--- src/rtl/spike_counter_mc.sv ---
// Multi-channel spike-rate counter: counts rising spike edges per channel and
// latches every channel's count together at each window boundary.
module spike_counter_mc #(
   parameter int unsigned N_CH          = 4,
   parameter int unsigned CNT_W         = 32,
   parameter int unsigned MODE_INTERNAL = 0,
   parameter int unsigned WIN_CYCLES    = 1000
) (
   input  logic                   clk,
   input  logic                   reset,
   input  logic [N_CH-1:0]        spike,
   input  logic                   slow_clk,
   input  logic                   enable,
   output logic [N_CH*CNT_W-1:0]  cnt_out,
   output logic                   cnt_valid,
   output logic [N_CH-1:0]        overflow,
   output logic [N_CH-1:0]        silent,
   output logic [15:0]            window_idx
);

   localparam int unsigned IDX_W    = 16;
   localparam int unsigned PER_W    = (WIN_CYCLES > 2) ? $clog2(WIN_CYCLES) : 1;
   localparam bit          INT_MODE = (MODE_INTERNAL != 0);

   logic [N_CH-1:0]  r_spike_d;
   logic             r_slow_d;
   logic [PER_W-1:0] r_period;
   logic             r_valid;
   logic [IDX_W-1:0] r_win_idx;

   logic [N_CH-1:0]  w_edge;
   logic             w_per_last;
   logic             w_ext_bnd;
   logic             w_bnd;

   assign w_edge     = spike & ~r_spike_d & {N_CH{enable}};
   assign w_per_last = (r_period == PER_W'(WIN_CYCLES - 1));
   assign w_ext_bnd  = slow_clk & ~r_slow_d;
   assign w_bnd      = INT_MODE ? w_per_last : w_ext_bnd;

   // Input history is captured during reset too, so lines already high at release give no edge.
   always_ff @(posedge clk) begin
      r_spike_d <= spike;
      r_slow_d  <= slow_clk;
   end

   // Period counter only advances in internal mode; it wraps on the boundary cycle.
   always_ff @(posedge clk) begin
      if (reset || !INT_MODE || w_per_last) begin
         r_period <= '0;
      end else begin
         r_period <= r_period + PER_W'(1);
      end
   end

   // Window index is written every cycle so it always tracks its own value plus the boundary.
   always_ff @(posedge clk) begin
      if (reset) begin
         r_valid   <= 1'b0;
         r_win_idx <= '0;
      end else begin
         r_valid   <= w_bnd;
         r_win_idx <= r_win_idx + IDX_W'(w_bnd);
      end
   end

   assign cnt_valid  = r_valid;
   assign window_idx = r_win_idx;

   for (genvar i = 0; i < N_CH; i++) begin : g_ch
      logic [CNT_W-1:0] r_acc;
      logic             r_ovf_acc;
      logic [CNT_W-1:0] r_cnt;
      logic             r_ovf;
      logic             r_sil;
      logic             w_full;

      assign w_full = &r_acc;

      // Saturating accumulator; an edge on the boundary cycle opens the new window.
      always_ff @(posedge clk) begin
         if (reset) begin
            r_acc     <= '0;
            r_ovf_acc <= 1'b0;
            r_cnt     <= '0;
            r_ovf     <= 1'b0;
            r_sil     <= 1'b0;
         end else if (w_bnd) begin
            r_cnt     <= r_acc;
            r_ovf     <= r_ovf_acc;
            r_sil     <= (r_acc == '0);
            r_acc     <= CNT_W'(w_edge[i]);
            r_ovf_acc <= 1'b0;
         end else if (w_edge[i]) begin
            if (w_full) begin
               r_ovf_acc <= 1'b1;
            end else begin
               r_acc <= r_acc + CNT_W'(1);
            end
         end
      end

      assign cnt_out[i*CNT_W +: CNT_W] = r_cnt;
      assign overflow[i]               = r_ovf;
      assign silent[i]                 = r_sil;
   end

endmodule

--- config.mk ---
export PLATFORM = asap7
export DESIGN_NAME = spike_counter_mc
export DESIGN_NICKNAME = d
export VERILOG_FILES = /design/src/rtl/spike_counter_mc.sv
export SDC_FILE = /design/constraint.sdc
export NUM_CORES = 1
export LEC_CHECK = 0
export BUFFER_PORTS_ARGS = -buffer_cell BUFx2_ASAP7_75t_R
export CAP_MARGIN = 20
export CORE_ASPECT_RATIO = 0.8
export CORE_UTILIZATION = 28
export CORNER = WC
export DETAILED_ROUTE_END_ITERATION = 12
export GPL_TIMING_DRIVEN = 0
export PLACE_DENSITY_LB_ADDON = 0.15
export SLEW_MARGIN = 20
export SYNTH_ARGS = -nofsm -noshare
export SYNTH_HDL_FRONTEND = slang
export SYNTH_SLANG_ARGS = --single-unit
--- constraint.sdc ---
# times in ps, capacitances in fF
create_clock -name clk -period 640 [get_ports clk]
set_clock_uncertainty 15 [all_clocks]
set_input_delay 64 -clock clk [delete_from_list [all_inputs] [get_ports clk]]
set_output_delay 64 -clock clk [all_outputs]
set_load 5 [all_outputs]
==> results.txt <==
CP arrival -> 651 ps
half-perimeter wire length after placement -> 3905 um
latest clock arrival within the worst-skew pair -> 136 ps
final-stage net count -> 1790
Worst path depth -> 8
portion of the post-synthesis area used by sequential elements -> 42.59%
commonest cells after routing, fill and taps aside -> 403 x BUFx2, 290 x DFFHQNx1, 238 x INVx1, 160 x NAND2x1, 149 x OA211x2
post-route core utilization -> 32.33%
number of antenna-violating nets in the routed design -> 0
hold crit path type -> input port to flip-flop
Hold Crit Start -> spike[0]
R2R Setup Slk -> 75 ps
CTS resizes -> 0
CTS sink cnt -> 290
total power density per cell area -> 3977 mW/mm^2
standby leakage power -> 3054 nW
Final Cycle Share -> 88.30%
post-synth net total -> 1593
global-route wire length before repair -> 7512 um
grt ovf -> 0
Initial Utilization -> 28.46%
Post-Place Cells -> 1962
cells on worst reg2reg path -> 8
highest attainable clock frequency -> 1.769 GHz
instance count of the mapped netlist -> 1585
reg2reg end -> g_ch[2].r_acc[25]
Antenna diodes -> 0
maximum clock path buffer count -> 3
Clock Root Buffer -> BUFx8
Slowest cell on crit path -> OR4x2
worst slew pin tran -> 164.0 ps
maximum number of pins on one net before global-route repair -> 22
height of the chip -> 25.82 um
DR DRC count -> 0
critical path buffer and inverter count -> 2
endpoint class of the critical path -> flip-flop
Data required, critical path -> 726 ps
Final Critical Period -> 565.1 ps
Total Die Area -> 820.3 sq um
First-pass DRT Iterations -> 4
warning count from the yosys run -> 1
hold violation count in the final report -> 0
Critical path destination -> g_ch[2].r_acc[25]
initial DRC count -> 248
startpoint-to-endpoint class of the critical path -> flip-flop to flip-flop
non-filler instance count after layout -> 2012
highest fanout seen on the critical path -> 10
post-synthesis register bit count -> 290
area of the mapped netlist -> 198.6 sq um
Layout area overhead -> 13.60%
cts bufs inserted -> 19
worst max-slew margin expressed relative to the limit -> 48.74%
largest voltage drop on the vdd net -> 0.001661 V
type of element launching the critical path -> flip-flop
number of levels in the clock H-tree -> 1
Via-to-Cell Ratio -> 6.996
vias after detailed routing -> 14080
Unique masters post-synth -> 35
GR Util All Layers -> 7.397%
routed wire length per instance -> 2.594 um
final setup TNS -> 0 ps
PnR Total Power -> 0.8971 mW
number of maximum-capacitance violations -> 0
overall routed net length -> 5219 um
cells along the critical path -> BUFx4f -> OR5x1 -> OR4x2 -> OAI21x1 -> BUFx3 -> NOR2x1 -> XNOR2x1 -> AND2x2
leading cell type in the layout, fill and taps excluded -> BUFx2
row count -> 87
TritonCTS clock tree -> done
launching point of the worst reg2reg path -> g_ch[2].r_acc[10]
unrepaired setup endpoints after global routing -> no
crit path launch -> g_ch[2].r_acc[10]
Setup Viol. Count Final -> 0
Routability Congestion -> 0.5730
syn_area_per_cell -> 0.1253 sq um
result of the run -> completed
# port buffers -> 159
post-CTS clock slew at the launch and capture registers of the worst setup and hold paths -> 24 ps
delay of the slowest critical-path stage -> 94 ps
core box area -> 697.7 sq um
Die Wd -> 31.77 um
fraction of layout instances using a drive strength above 1 -> 41.08%
category of cells accounting for the largest share of critical-path delay -> simple AND/OR/NAND/NOR gates
I/O pin cnt -> 161
number of global-route vias before repair -> 12440
max-slew violation total from the final report -> 0
-- flip-flops by register name, summed over array words and instances (netlist names) --
register / flops
g_ch.r_ovf_acc: 4
cnt_valid: 1
r_slow_d: 1
g_ch.r_acc: 128
g_ch.r_sil: 4
window_idx: 16
r_spike_d: 4
g_ch.r_cnt: 128
g_ch.r_ovf: 4
-- through the flow --
| step | worst slack [ps] | area (sq um) | hold slack, ps |
|---|---|---|---|
| floorplan | 122.0 | 198.6 | 32.98 |
| global placement | 79.76 | 216.5 | 66.40 |
| detailed placement | 80.76 | 216.5 | 66.10 |
| CTS | 81.28 | 225.6 | 8.994 |
| global route | 60.31 | 225.6 | 5.168 |
| finish | 74.86 | 225.6 | 12.08 |
-- cell families after synthesis --
kind of cell / count (synthesis) / synth area share, %
and+or+nand+nor: 524 / 25.05
buffers and inverters: 471 / 13.95
DFF: 290 / 42.59
AOI/OAI and AO/OA: 253 / 14.58
xor gates and xnor gates: 47 / 3.840
-- routing by layer --
metal,track usage [%],wire length (um),vias up
M7,0,0,-
M6,0,0,0
M5,1.102,118,0
M4,2.002,337,128
M3,13.65,2297,581
M2,19.38,2466,7855
M1,-,-,5511
-- cell type report --
| class | count | area (sq um) |
|---|---|---|
| Fill cell | 3370 | 472.1 |
| Multi-Input combinational cell | 824 | 86.30 |
| Sequential cell | 290 | 84.56 |
| Buffer | 233 | 17.29 |
| Timing Repair Buffer | 176 | 12.83 |
| Inverter | 238 | 10.41 |
| Clock buffer | 28 | 7.130 |
| Tap cell | 218 | 6.357 |
| Clock inverter | 5 | 0.6853 |
-- worst min-delay path, stage by stage --
cell	delay, ps
BUFx2	23
BUFx2	26
BUFx2	32
BUFx2	32
-- worst min-delay path by stage --
stage,endpoint,slack [ps],cells after the start
2_1_floorplan,r_slow_d,33,0
3_3_place_gp,r_slow_d,66,1
3_5_place_dp,r_slow_d,66,1
4_1_cts,r_spike_d[2],9,4
5_1_grt,r_spike_d[0],5,4
6_report,r_spike_d[0],12,4
-- what timing repair did --
| action | in CTS | in global routing |
|---|---|---|
| endpoints found under the hold margin | 8 | 0 |
| setup buffers | 0 | 0 |
| hold buffers | 17 | 0 |
-- power by group --
part           total [mW]  internal (mW)  switching (mW)
sequential          0.446          0.438         0.00697
combinational       0.109         0.0443          0.0628
clock               0.342          0.185           0.156
total               0.897          0.668           0.226
-- synth_stat cells --
cell	number	share of area [%]
DFFHQNx1	290	43
OR3x1	63	2.8
NAND2x2	1	0.073
INVx1	238	5.2
OA211x2	149	8.8
BUFx3	8	0.35
AO32x1	1	0.059
NOR2x1	14	0.62
AO21x1	28	1.2
AND3x2	1	0.051
AND3x1	70	3.1
OA21x2	10	0.51
XNOR2x2	41	3.3
OR4x2	4	0.23
AND4x1	22	1.1
OR5x2	4	0.26
OR3x2	2	0.10
AND2x2	52	2.3
OR4x1	45	2.3
NAND3x1	6	0.48
OR2x4	1	0.059
OR2x2	28	1.2
BUFx2	222	8.2
AND5x1	21	1.2
OA31x2	1	0.11
AOI21x1	15	0.88
OR5x1	17	1.0
BUFx4f	1	0.059
OAI21x1	45	2.6
AOI211x1	3	0.26
NAND2x1	160	7.0
NOR3x1	13	1.1
BUFx6f	2	0.15
AO211x2	1	0.12
XNOR2x1	6	0.53
(Power assumes the default switching activity.)
